--- config.mk ---
export PLATFORM = asap7
export DESIGN_NAME = down_timer
export DESIGN_NICKNAME = d
export VERILOG_FILES = /design/src/rtl/down_timer.sv
export SDC_FILE = /design/constraint.sdc
export NUM_CORES = 1
export LEC_CHECK = 0
export ABC_CLOCK_PERIOD_IN_PS = 1218
export BUFFER_PORTS_ARGS = -buffer_cell BUFx2_ASAP7_75t_R
export CORE_ASPECT_RATIO = 1.2
export CORE_MARGIN = 1.5
export CORE_UTILIZATION = 45
export CORNER = WC
export CTS_CLUSTER_DIAMETER = 15
export DETAILED_ROUTE_END_ITERATION = 10
export GPL_TIMING_DRIVEN = 0
export PLACE_DENSITY = 0.69
export RECOVER_POWER = 100
export SYNTH_ARGS = -nofsm -noshare
export SYNTH_HDL_FRONTEND = slang
export SYNTH_SLANG_ARGS = --single-unit
--- constraint.sdc ---
# times in ps, capacitances in fF
create_clock -name clk -period 1218 [get_ports clk]
set_clock_uncertainty 15 [all_clocks]
set_input_delay 60.9 -clock clk [delete_from_list [all_inputs] [get_ports clk]]
set_output_delay 60.9 -clock clk [all_outputs]
set_load 0.5 [all_outputs]
--- src/rtl/down_timer.sv ---
// down_timer: loadable down-counting timer with one-shot and auto-reload modes.
//
// Counts a loaded value down to zero one step per cycle while dec is high, and
// emits a single-cycle terminal-count pulse on tc. In one-shot mode the timer
// parks in DONE at q=0; in auto-reload mode q is refilled from the reload
// register and counting continues.
//
// Ports:
//   clk       rising-edge clock
//   rst       asynchronous, active-low reset
//   ld        load data into q and the reload register (highest priority)
//   dec       decrement enable, one count per cycle while high
//   stop      abort countdown, q holds its value
//   mode      0 = one-shot, 1 = auto-reload (sampled at terminal count)
//   data      load value
//   q         current count (registered)
//   tc        terminal-count pulse (registered, one cycle)
//   busy      high while counting (RUN)
//   done      high after a one-shot has expired (DONE)
//   dbg_state current FSM state encoding, for observation only
//
// Handshake: there is no valid/ready pair; each control input is a level that
// is sampled on every rising clk edge, with priority ld > stop > dec.
module down_timer #(
  parameter int WIDTH = 8
) (
  input  logic             clk,
  input  logic             rst,
  input  logic             ld,
  input  logic             dec,
  input  logic             stop,
  input  logic             mode,
  input  logic [WIDTH-1:0] data,
  output logic [WIDTH-1:0] q,
  output logic             tc,
  output logic             busy,
  output logic             done,
  output logic [1:0]       dbg_state
);

  typedef enum logic [1:0] {
    IDLE = 2'd0,
    RUN  = 2'd1,
    DONE = 2'd2
  } state_t;

  state_t           state, state_nxt;
  logic [WIDTH-1:0] reload, reload_nxt;
  logic [WIDTH-1:0] q_nxt;
  logic             tc_nxt;

  localparam logic [WIDTH-1:0] ONE = WIDTH'(1);

  // State register together with the registered datapath outputs.
  always_ff @(posedge clk or negedge rst) begin
    if (!rst) begin
      state  <= IDLE;
      q      <= '0;
      reload <= '0;
      tc     <= 1'b0;
    end else begin
      state  <= state_nxt;
      q      <= q_nxt;
      reload <= reload_nxt;
      tc     <= tc_nxt;
    end
  end

  // Next-state and next-datapath logic.
  always_comb begin
    state_nxt  = state;
    q_nxt      = q;
    reload_nxt = reload;
    tc_nxt     = 1'b0;
    if (ld) begin
      // A load always wins, even over a pending terminal count; mode is not
      // consulted and no tc is produced.
      q_nxt      = data;
      reload_nxt = data;
      state_nxt  = (data != '0) ? RUN : IDLE;
    end else if (stop) begin
      // RUN aborts with q held; DONE returns to IDLE, clearing done.
      if (state != IDLE) begin
        state_nxt = IDLE;
      end
    end else if (dec && state == RUN) begin
      if (q == ONE) begin
        tc_nxt = 1'b1;
        if (mode) begin
          q_nxt = reload;
        end else begin
          q_nxt     = '0;
          state_nxt = DONE;
        end
      end else if (q != '0) begin
        q_nxt = q - ONE;
      end else begin
        // RUN with q=0 cannot be reached through a load; recover to IDLE.
        state_nxt = IDLE;
      end
    end
  end

  // Output decode from the registered state.
  always_comb begin
    busy      = (state == RUN);
    done      = (state == DONE);
    dbg_state = state;
  end

endmodule

==> out/metrics.cfg, run 1 <==
[run_status]
outcome = finished, final reports clean

[floorplanning]
die_h_microns = 9.63
core_region_area_sq_um = 35.7
rows = 24
ioPinCount = 27
die_w_microns = 8.53
start_util_pct = 46.2
dieArea_sq_um = 82.1

[routing]
drtPass1Iterations = 2
drt-initial-drc-count = 29
vias_per_cell = 5.88
wirelength_microns = 347
ant_nets = 0
vias = 1246
route.detailed.drc = 0
wl_per_cell_microns = 1.64

[timing]
relSlewSlack_pct = 59.7
finalHoldViolations = 0
finalMaxSlewViolations = 0
fin_crit_ps = 491
fin_tns_setup_ps = 0
fmax_ghz = 2.04
rsz0062_at_grt = no
tightest_slew_ps = 129
hold-worst-slack_ps = 4.80
timing.final.crit_share_pct = 40.3
setup_violations = 0

[run]
cap_viol_max_count = 0

[power_and_ir_drop]
irDropWorstVdd_mv = 0.700
power_density_nw_per_um2 = 1490
combPwrFrac_pct = 32.4
switchingPower_mw = 0.0103
power_mw = 0.0307
leakage_nw = 176
seq_power_share_pct = 45.2
clockPowerShare_pct = 22.4
swShare_pct = 33.5
p_int_mw = 0.0203

[yosys]
synthAdderAreaFrac_pct = 0
ys_seq_area_share_pct = 43.7
postSynthAreaPerCell_sq_um = 0.143
synth-compound-area-share_pct = 22.0
yosys.area_share.simple_pct = 24.7
synth_area_sq_um = 16.5
synth_comb_area_leader = simple AND/OR/NAND/NOR gates
synth_xor_area_share_pct = 0.973
netlist_instances = 115
ys_ff_latch = 19
async_flop_share_pct = 100
ys_warn_count = 1
synthFlopType = DFFASRHQNx1
synthDistinctLibCells = 31

[final_layout]
final_cell_mix = BUFx2 (40), DFFASRHQNx1 (19), TIEHIx1 (19)
drive_above_1_share_pct = 37.2
layout_commonest_cell = BUFx2
area_delta_synth_final_pct = 24.8
antenna_cells = 0
final_nets = 179

[worst_setup_path]
crit_family = simple AND/OR/NAND/NOR gates
path_class = reg -> reg
arrival_ps = 516
cp.required_ps = 1243
path_cells = AND4x1 > AND5x1 > AND2x2 > AO221x1 > AO32x1 > BUFx2
max_stage_delay_ps = 122
critPathSlowestCell = DFFASRHQNx1
cp_num_buf_inv = 1
cp_max_fo = 6
critPathLaunchType = register
end_kind = register

[global_route]
track_usage_pct = 5.41
grt_max_degree = 20
first_global_vias = 1220
grt_pass1_wl_microns = 552
grt-ovfl-total = 0

[clock_network]
clk_latency_ps = 67
clk_pin_slew_worst_paths_ps = 50
clkSinkCount = 19
clockBufferDepth = 2
numCtsBuffers = 3
cts_resized = 0
cts_tree = done
postCtsSetupRepairBufs = 0
cts-root-buf = BUFx2
hold_buffers = 1
h-tree-depth = 1

[placed_design]
gp_congestion = 0.500
dp.final_hpwl_microns = 283
portBuffers = 26

[worst_hold_path]
hold_path.class = in -> reg

==> power by group through the flow <==
stage | Sequential [mW] | Clock, mW | Combinational, mW
after global routing | 0.0140 | 0.00734 | 0.0105
after detailed placement | 0.0143 | 0 | 0.0102
after floorplan | 0.0141 | 0 | 0.00742
final | 0.0139 | 0.00689 | 0.00995
after global placement | 0.0142 | 0 | 0.0102
after CTS | 0.0140 | 0.00701 | 0.0103
==> flip-flops by register name (all words and copies together), names as in the netlist <==
signal / flops
tc: 1
reload: 8
q: 8
dbg_state: 2
==> cells by family (layout without fill, tap and decap cells) <==
logic type | Yosys count | count (layout)
flip-flops | 19 | 19
other | 1 | 19
XOR/XNOR | 1 | 1
AND/OR/NAND/NOR | 39 | 39
AO/OA/AOI/OAI | 32 | 32
buffers and inverters | 23 | 54
==> metal layers <==
| layer | GRT usage, % | wire length (microns) | vias up |
|---|---|---|---|
| M3 | 11.4 | 182 | 59 |
| M2 | 10.9 | 118 | 688 |
| M6 | 0 | 0 | 0 |
| M5 | 2.06 | 18 | 0 |
| M4 | 1.81 | 28 | 20 |
| M7 | 0 | 0 | - |
| M1 | - | - | 479 |
==> cell type report <==
cell class	instances	area (sq um)
buffer	9	0.656
timing repair buffer	27	1.97
tie	19	0.831
fill	224	15.1
inverter	14	0.612
sequential	19	7.20
multi-input combinational	72	7.61
tap	48	1.40
clock buffer	4	0.292
==> stage by stage <==
| stage | utilization, % | worst slack (ps) | cells | cell area, sq um |
|---|---|---|---|---|
| 2_1_floorplan | - | 792 | 133 | 17.3 |
| 3_3_place_gp | 57.6 | 771 | 207 | 20.6 |
| 3_5_place_dp | 57.6 | 769 | 207 | 20.6 |
| 4_1_cts | 58.7 | 758 | 212 | 20.9 |
| 5_1_grt | 57.6 | 715 | 212 | 20.6 |
| 6_report | 57.6 | 727 | 212 | 20.6 |
==> Yosys cell counts, drive strengths merged (2+ instances only) <==
master | n | area [sq um]
AND4 | 2 | 0.219
INV | 14 | 0.642
OA21 | 4 | 0.408
OA211 | 2 | 0.233
DFFASRHQN | 19 | 7.20
AND2 | 8 | 0.758
AO32 | 7 | 0.816
OAI21 | 3 | 0.350
OR2 | 2 | 0.175
NAND2 | 6 | 0.525
AO221 | 2 | 0.292
AND3 | 5 | 0.452
AO222 | 2 | 0.350
NAND3 | 4 | 0.642
AO21 | 10 | 0.889
BUF | 9 | 0.744
NOR2 | 9 | 0.787
==> path summary, 6_finish.rpt <==
check                      cells after the start           end      start  slack [ps]
max                                            6          q[2]       q[5]         727
max in group asynchronous                      2          q[7]        rst        1140
max reg2reg                                    6          q[2]       q[5]         727
min                                            2     reload[6]    data[6]           5
min reg2reg                                    1     reload[0]  reload[0]          67
min in group asynchronous                      2  dbg_state[1]        rst           9
Power figures use the tool's default switching activity.
==> run 2: changes to the inputs <==
Settings changed: ABC_CLOCK_PERIOD_IN_PS 1218 to 430, PLACE_DENSITY 0.69 to 0.71.
Clock period 1218 ps to 430 ps, I/O delays scaled along.
==> run 2 against run 1 <==
Compared with the run above:
- final cell count increased by 13%
- first-iteration DRC count decreased by 10%
- critical path depth unchanged
- total power increased to 3.0 times the previous value
- wire length increased by 4.9%
- largest cell class unchanged
- global-route usage increased by 0.44 points
- sequential cell count unchanged
- worst hold slack improved by 11 ps
==> out/metrics.cfg, run 2 (synthesis results as in run 1) <==
[worst_setup_path]
r2r_setup_slack_ps = 14  ; -713 ps
critPathLaunchType = register
arrival_ps = 442  ; -74 ps
critPathSlowestCell = DFFASRHQNx1
max_stage_delay_ps = 130  ; +8 ps
path_cells = INVx3 > AND5x2 > AND2x4 > AO221x1 > AO32x1 > BUFx3
critPathLaunch = q[0]
cp-endpoint = q[2]
crit_family = flip-flops
cp_max_fo = 6  ; unchanged
r2r_end = q[2]
end_kind = register
crit_cells = 6  ; unchanged
cp.required_ps = 456  ; -788 ps
cp_num_buf_inv = 2  ; +1
rr_startpoint = q[0]
path_class = reg -> reg
r2r_cells = 6  ; unchanged

[routing]
vias_per_cell = 5.68  ; -3.4%
drtPass1Iterations = 3  ; +1
dr_wl_m4_microns = 34  ; +21%
wirelength_microns = 364  ; +4.9%
wl_m3_microns = 188  ; +3.3%
wl_per_cell_microns = 1.52  ; -7.3%
route.detailed.drc = 0  ; unchanged
vias = 1363  ; +9.4%
wl_m2_microns = 121  ; +2.5%
drt-initial-drc-count = 26  ; -10%
ant_nets = 0  ; unchanged

[final_layout]
layout_commonest_cell = BUFx2
drive_above_1_share_pct = 47.4  ; +10 points
antenna_cells = 0  ; unchanged
fin_cells = 240  ; +13%
final_cell_mix = BUFx2 (66), DFFASRHQNx1 (19), TIEHIx1 (19)
fill_cells = 201  ; -10%
area_delta_synth_final_pct = 38.9
final_nets = 207  ; +16%
final_core_util_pct = 64.2  ; +6.5 points

[clock_network]
clkSinkCount = 19  ; unchanged
clk_latency_ps = 67  ; about the same
cts_resized = 0  ; unchanged
numCtsBuffers = 3  ; unchanged
clockBufferDepth = 2  ; unchanged
clk_pin_slew_worst_paths_ps = 50  ; about the same
h-tree-depth = 1  ; unchanged
cts-root-buf = BUFx2
cts_tree = done

[global_route]
grtUsagem3_pct = 12.2  ; +0.84 points
grt-ovfl-total = 0  ; unchanged
busiest_layer = M2
grt_use_m2_pct = 12.2  ; +1.3 points
track_usage_pct = 5.85  ; +0.44 points
use_m4_pct = 1.45  ; -0.36 points
first_global_vias = 1324  ; +8.5%
grt_pass1_wl_microns = 600  ; +8.7%
grt_max_degree = 20  ; unchanged

[timing]
fin_crit_ps = 416  ; -74.6 ps
relSlewSlack_pct = 59.4  ; -0.29 points
timing.final.crit_share_pct = 96.8  ; +56 points
rsz0062_at_grt = no
tightest_slew_ps = 130  ; +0.916 ps
layout_setup_ws_ps = 13.7  ; -713 ps
setup_violations = 0  ; unchanged
fmax_ghz = 2.40  ; +18%
finalHoldViolations = 0  ; unchanged
finalMaxSlewViolations = 0  ; unchanged

[placed_design]
portBuffers = 26  ; unchanged
dp.final_hpwl_microns = 281  ; -0.81%
gp_congestion = 0.498  ; -0.44%
dp_cells = 207  ; unchanged
place_ws_ps = -17.4  ; -787 ps

[power_and_ir_drop]
power_density_nw_per_um2 = 4000  ; +170%
irDropWorstVdd_mv = 1.88  ; +170%
leakage_nw = 210  ; +19%

[floorplanning]
die_h_microns = 9.63  ; unchanged
ioPinCount = 27  ; unchanged
die_w_microns = 8.53  ; unchanged
dieArea_sq_um = 82.1  ; unchanged
core_region_area_sq_um = 35.7  ; unchanged
start_util_pct = 46.2  ; unchanged
rows = 24  ; unchanged

[worst_hold_path]
hold_path.class = in -> reg

[run]
cap_viol_max_count = 0  ; unchanged

[run_status]
outcome = finished, final reports clean

[run 2: where the power goes]
group	internal [mW]	switching [mW]	leakage, nW	total, mW
Sequential	0.0359	0.00262	43.6	0.0386
Combinational	0.0176	0.0158	163	0.0336
Clock	0.00738	0.0121	3.77	0.0195
Total	0.0609	0.0306	210	0.0917
[run 2: timing repair]
action / 4_1_cts / 5_1_grt
setup buffers: 3 / 2
pin swaps: 0 / 2
endpoints found under the hold margin: 30 / 0
hold buffers: 24 / 0
endpoints found under the setup margin: 4 / 2
[run 2: final cells by class]
class | count | area [sq um] | area share (%)
plain buffers | 9 | 0.685 | 2.99
clock buffers | 4 | 0.292 | 1.27
inverters | 14 | 0.642 | 2.80
multi-input cells | 72 | 7.84 | 34.2
flip-flops and latches | 19 | 7.20 | 31.4
well taps | 48 | 1.40 | 6.11
tie cells | 19 | 0.831 | 3.63
repair buffers | 55 | 4.01 | 17.5
[run 2: through the flow]
| stage | instance area [sq um] | setup TNS (ps) | hold slack [ps] | total power, mW |
|---|---|---|---|---|
| 2_1_floorplan | 17.3 | 0 | -21.7 | 0.0607 |
| 3_3_place_gp | 20.6 | -45.5 | 31.7 | 0.0687 |
| 3_5_place_dp | 20.6 | -41.8 | 32.7 | 0.0691 |
| 4_1_cts | 22.8 | 0 | 11.3 | 0.0920 |
| 5_1_grt | 22.9 | 0 | 13.0 | 0.0955 |
| 6_report | 22.9 | 0 | 15.4 | 0.0917 |
[run 2: worst min path at each step]
stage / start / to / cells after the start
after CTS: dec / tc / 4
after floorplan: rst / dbg_state[0] / 0
after global routing: dec / tc / 4
after global placement: rst / dbg_state[1] / 1
final: dec / tc / 4
after detailed placement: rst / dbg_state[1] / 1
[run 2: routing by layer]
| metal | vias to the layer above | part of all wire (%) |
|---|---|---|
| M7 | - | 0 |
| M6 | 0 | 0 |
| M5 | 0 | 5.2 |
| M4 | 21 | 9.3 |
| M3 | 91 | 52 |
| M2 | 716 | 33 |
| M1 | 535 | - |
[run 2: worst min-delay path: cells and delay by family]
family,cells,cell delay [ps]
buffers and inverters,2,51
AND/OR/NAND/NOR,2,55
==> run 3: changes to the inputs <==
Settings changed: ABC_AREA set to 1, GPL_ROUTABILITY_DRIVEN set to 0, PLACE_DENSITY 0.71 to 0.7.
==> run 3 against run 2 <==
Compared with the run above:
- total power up 25%
- wire length increased by 11%
- global-route usage shrank 0.17 points
- count of clock-buffer cells in the layout is the same
- clock power increased by 35%
- cell area is 13% higher
- combinational power up 35%
- sequential share of layout area shrank 3.7 points
- sequential cell count unchanged
- first-iteration DRC count increased by 15%
- non-clock buffer count is 9 lower
- die area up 13%
- critical endpoint is now q[5]
- highest routed layer unchanged
==> out/metrics.cfg, run 3 <==
[timing]
fin_tns_setup_ps = 0  ; unchanged
fin_crit_ps = 411  ; -5.08 ps
finalHoldViolations = 0  ; unchanged
setup_violations = 0  ; unchanged
fmax_ghz = 2.43  ; +1.2%
finalMaxSlewViolations = 0  ; unchanged
tightest_slew_ps = 132  ; +2.52 ps
timing.final.crit_share_pct = 95.6  ; -1.2 points
rsz0062_at_grt = no
relSlewSlack_pct = 58.6  ; -0.79 points

[routing]
wl_per_cell_microns = 1.46  ; -3.8%
wirelength_microns = 404  ; +11%
wl_m3_microns = 218  ; +16%
vias_per_cell = 5.53  ; -2.6%
dr_wl_m4_microns = 27  ; -21%
highest_layer = M5
ant_nets = 0  ; unchanged
vias = 1533  ; +12%
wl_m2_microns = 139  ; +15%
drtPass1Iterations = 3  ; unchanged
drt-initial-drc-count = 30  ; +15%
route.detailed.drc = 0  ; unchanged

[yosys]
netlist.area_leader.share_pct = 36.6  ; -7.1 points
synth-compound-area-share_pct = 23.1  ; +1.1 points
synth_area_sq_um = 19.7  ; +19%
yosys.area_share.simple_pct = 30.1  ; +5.4 points
synth_comb_area_leader = simple AND/OR/NAND/NOR gates
synthDistinctLibCells = 27  ; -13%
ys_warn_count = 1  ; unchanged
synth.most_common_cell = INVx1
synthTopCellsByCount = INVx1 (20), DFFASRHQNx1 (19), NOR2x1 (16), NAND2x1 (15), AO21x1 (14)
synth_top_cell_by_area = DFFASRHQNx1
synthFlopType = DFFASRHQNx1
netlist_instances = 153  ; +33%
async_flop_share_pct = 100  ; unchanged
synth_xor_area_share_pct = 1.63  ; +0.66 points
synth_area_leaders = DFFASRHQNx1 (37%), AOI21x1 (7.7%), OAI21x1 (7.7%), NOR2x1 (7.1%), NAND2x1 (6.7%)
synthAdderAreaFrac_pct = 0  ; unchanged
ys_seq_area_share_pct = 36.6  ; -7.1 points
postSynthAreaPerCell_sq_um = 0.129  ; -10%
ys_ff_latch = 19  ; unchanged

[final_layout]
antenna_cells = 0  ; unchanged
layout_commonest_cell = BUFx2
final_nets = 240  ; +16%
final_cell_mix = BUFx2 (56), INVx1 (22), DFFASRHQNx1 (19), TIEHIx1 (19), NOR2x1 (17)
fin_cells = 277  ; +15%
area_delta_synth_final_pct = 31.9
drive_above_1_share_pct = 36.0  ; -11 points

[worst_setup_path]
cp_max_fo = 10  ; +4
critPathLaunch = q[2]
rr_startpoint = q[2]
cp.required_ps = 459  ; +3 ps
path_class = reg -> reg
arrival_ps = 440  ; -2 ps
cp-endpoint = q[5]
end_kind = register
r2r_cells = 7  ; +1
critPathLaunchType = register
r2r_setup_slack_ps = 19  ; +5 ps
r2r_end = q[5]

[worst_hold_path]
hold_path.class = in -> async

[power_and_ir_drop]
power_mw = 0.115  ; +25%
irDropWorstVdd_mv = 1.13  ; -40%
power_density_nw_per_um2 = 4410  ; +10%
leakage_nw = 240  ; +14%

[global_route]
first_global_vias = 1478  ; +12%
grt_max_degree = 20  ; unchanged
grt_pass1_wl_microns = 651  ; +8.5%
grt-ovfl-total = 0  ; unchanged
track_usage_pct = 5.68  ; -0.17 points

[clock_network]
h-tree-depth = 1  ; unchanged
clockBufferDepth = 2  ; unchanged
clk_pin_slew_worst_paths_ps = 54  ; +5 ps
clkSinkCount = 19  ; unchanged
cts-root-buf = BUFx2
numCtsBuffers = 3  ; unchanged
cts_tree = done
clk_latency_ps = 69  ; +2 ps

[floorplanning]
rows = 26  ; +8.3%
die_w_microns = 9.04  ; +6.0%
ioPinCount = 27  ; unchanged
dieArea_sq_um = 92.6  ; +13%
start_util_pct = 46.8  ; +0.61 points
die_h_microns = 10.2  ; +6.4%
core_region_area_sq_um = 42.1  ; +18%

[placed_design]
dp.final_hpwl_microns = 318  ; +13%
dp_cells = 248  ; +20%
portBuffers = 25  ; -3.8%

[run]
cap_viol_max_count = 0  ; unchanged

[run_status]
outcome = finished, final reports clean

==> run 3: worst max-delay path, stage by stage (launching register included) <==
cell and delay, ps:
DFFASRHQNx1 132, NAND2x1 53, NOR2x2 39, NAND2x2 27, AOI21x1 26, BUFx6f 42, AND2x4 33, AOI21x1 17
==> run 3: what timing repair did <==
action,CTS,global route
endpoints found under the hold margin,32,1
setup buffers,0,5
setup endpoints to repair,0,5
hold buffers,19,1
gates resized for setup,0,0
==> run 3: worst min-delay path by stage <==
| stage | depth (start not counted) | endpoint | start | slack (ps) |
|---|---|---|---|---|
| floorplan | 0 | dbg_state[0] | rst | -22 |
| global placement | 1 | q[0] | rst | 33 |
| detailed placement | 1 | q[0] | rst | 35 |
| CTS | 4 | tc | dec | 0.2 |
| global route | 4 | reload[1] | data[1] | 12 |
| finish | 4 | dbg_state[0] | rst | 13 |
==> run 3: cells by family after synthesis <==
kind of cell	count (synthesis)
flops	19
buf+inv	30
other cells	1
xor+xnor	2
compound gates	42
simple gates	59
==> run 3: through the flow <==
step           cell area [sq um]  hold slack, ps  worst slack, ps  util [%]
6_report                    26.0            13.1             18.8      61.7
5_1_grt                     26.0            11.7             1.58      61.7
4_1_cts                     25.6           0.233             4.93      60.9
3_5_place_dp                23.8            34.6             9.58      56.6
3_3_place_gp                23.8            33.5             12.7      56.6
2_1_floorplan               20.5           -21.7             34.8         -
==> run 3: cell type report <==
type                    instances  area [sq um]
flip-flops and latches         19          7.20
plain buffers                   5         0.452
clock buffers                   4         0.423
tie cells                      19         0.831
inverters                      25          1.18
fillers                       240          16.1
multi-input cells             103          10.7
well taps                      52          1.52
repair buffers                 50          3.65
==> run 3: routing by layer <==
metal | track usage [%] | vias to the layer above
M7 | 0 | -
M6 | 0 | 0
M5 | 1.93 | 0
M4 | 1.46 | 20
M3 | 12.9 | 73
M2 | 11.0 | 829
M1 | - | 611
==> run 3: power by group <==
part           internal (mW)  switching [mW]  leakage [nW]
combinational         0.0217          0.0235           189
sequential            0.0373         0.00547          44.5
clock                 0.0133          0.0131          7.07
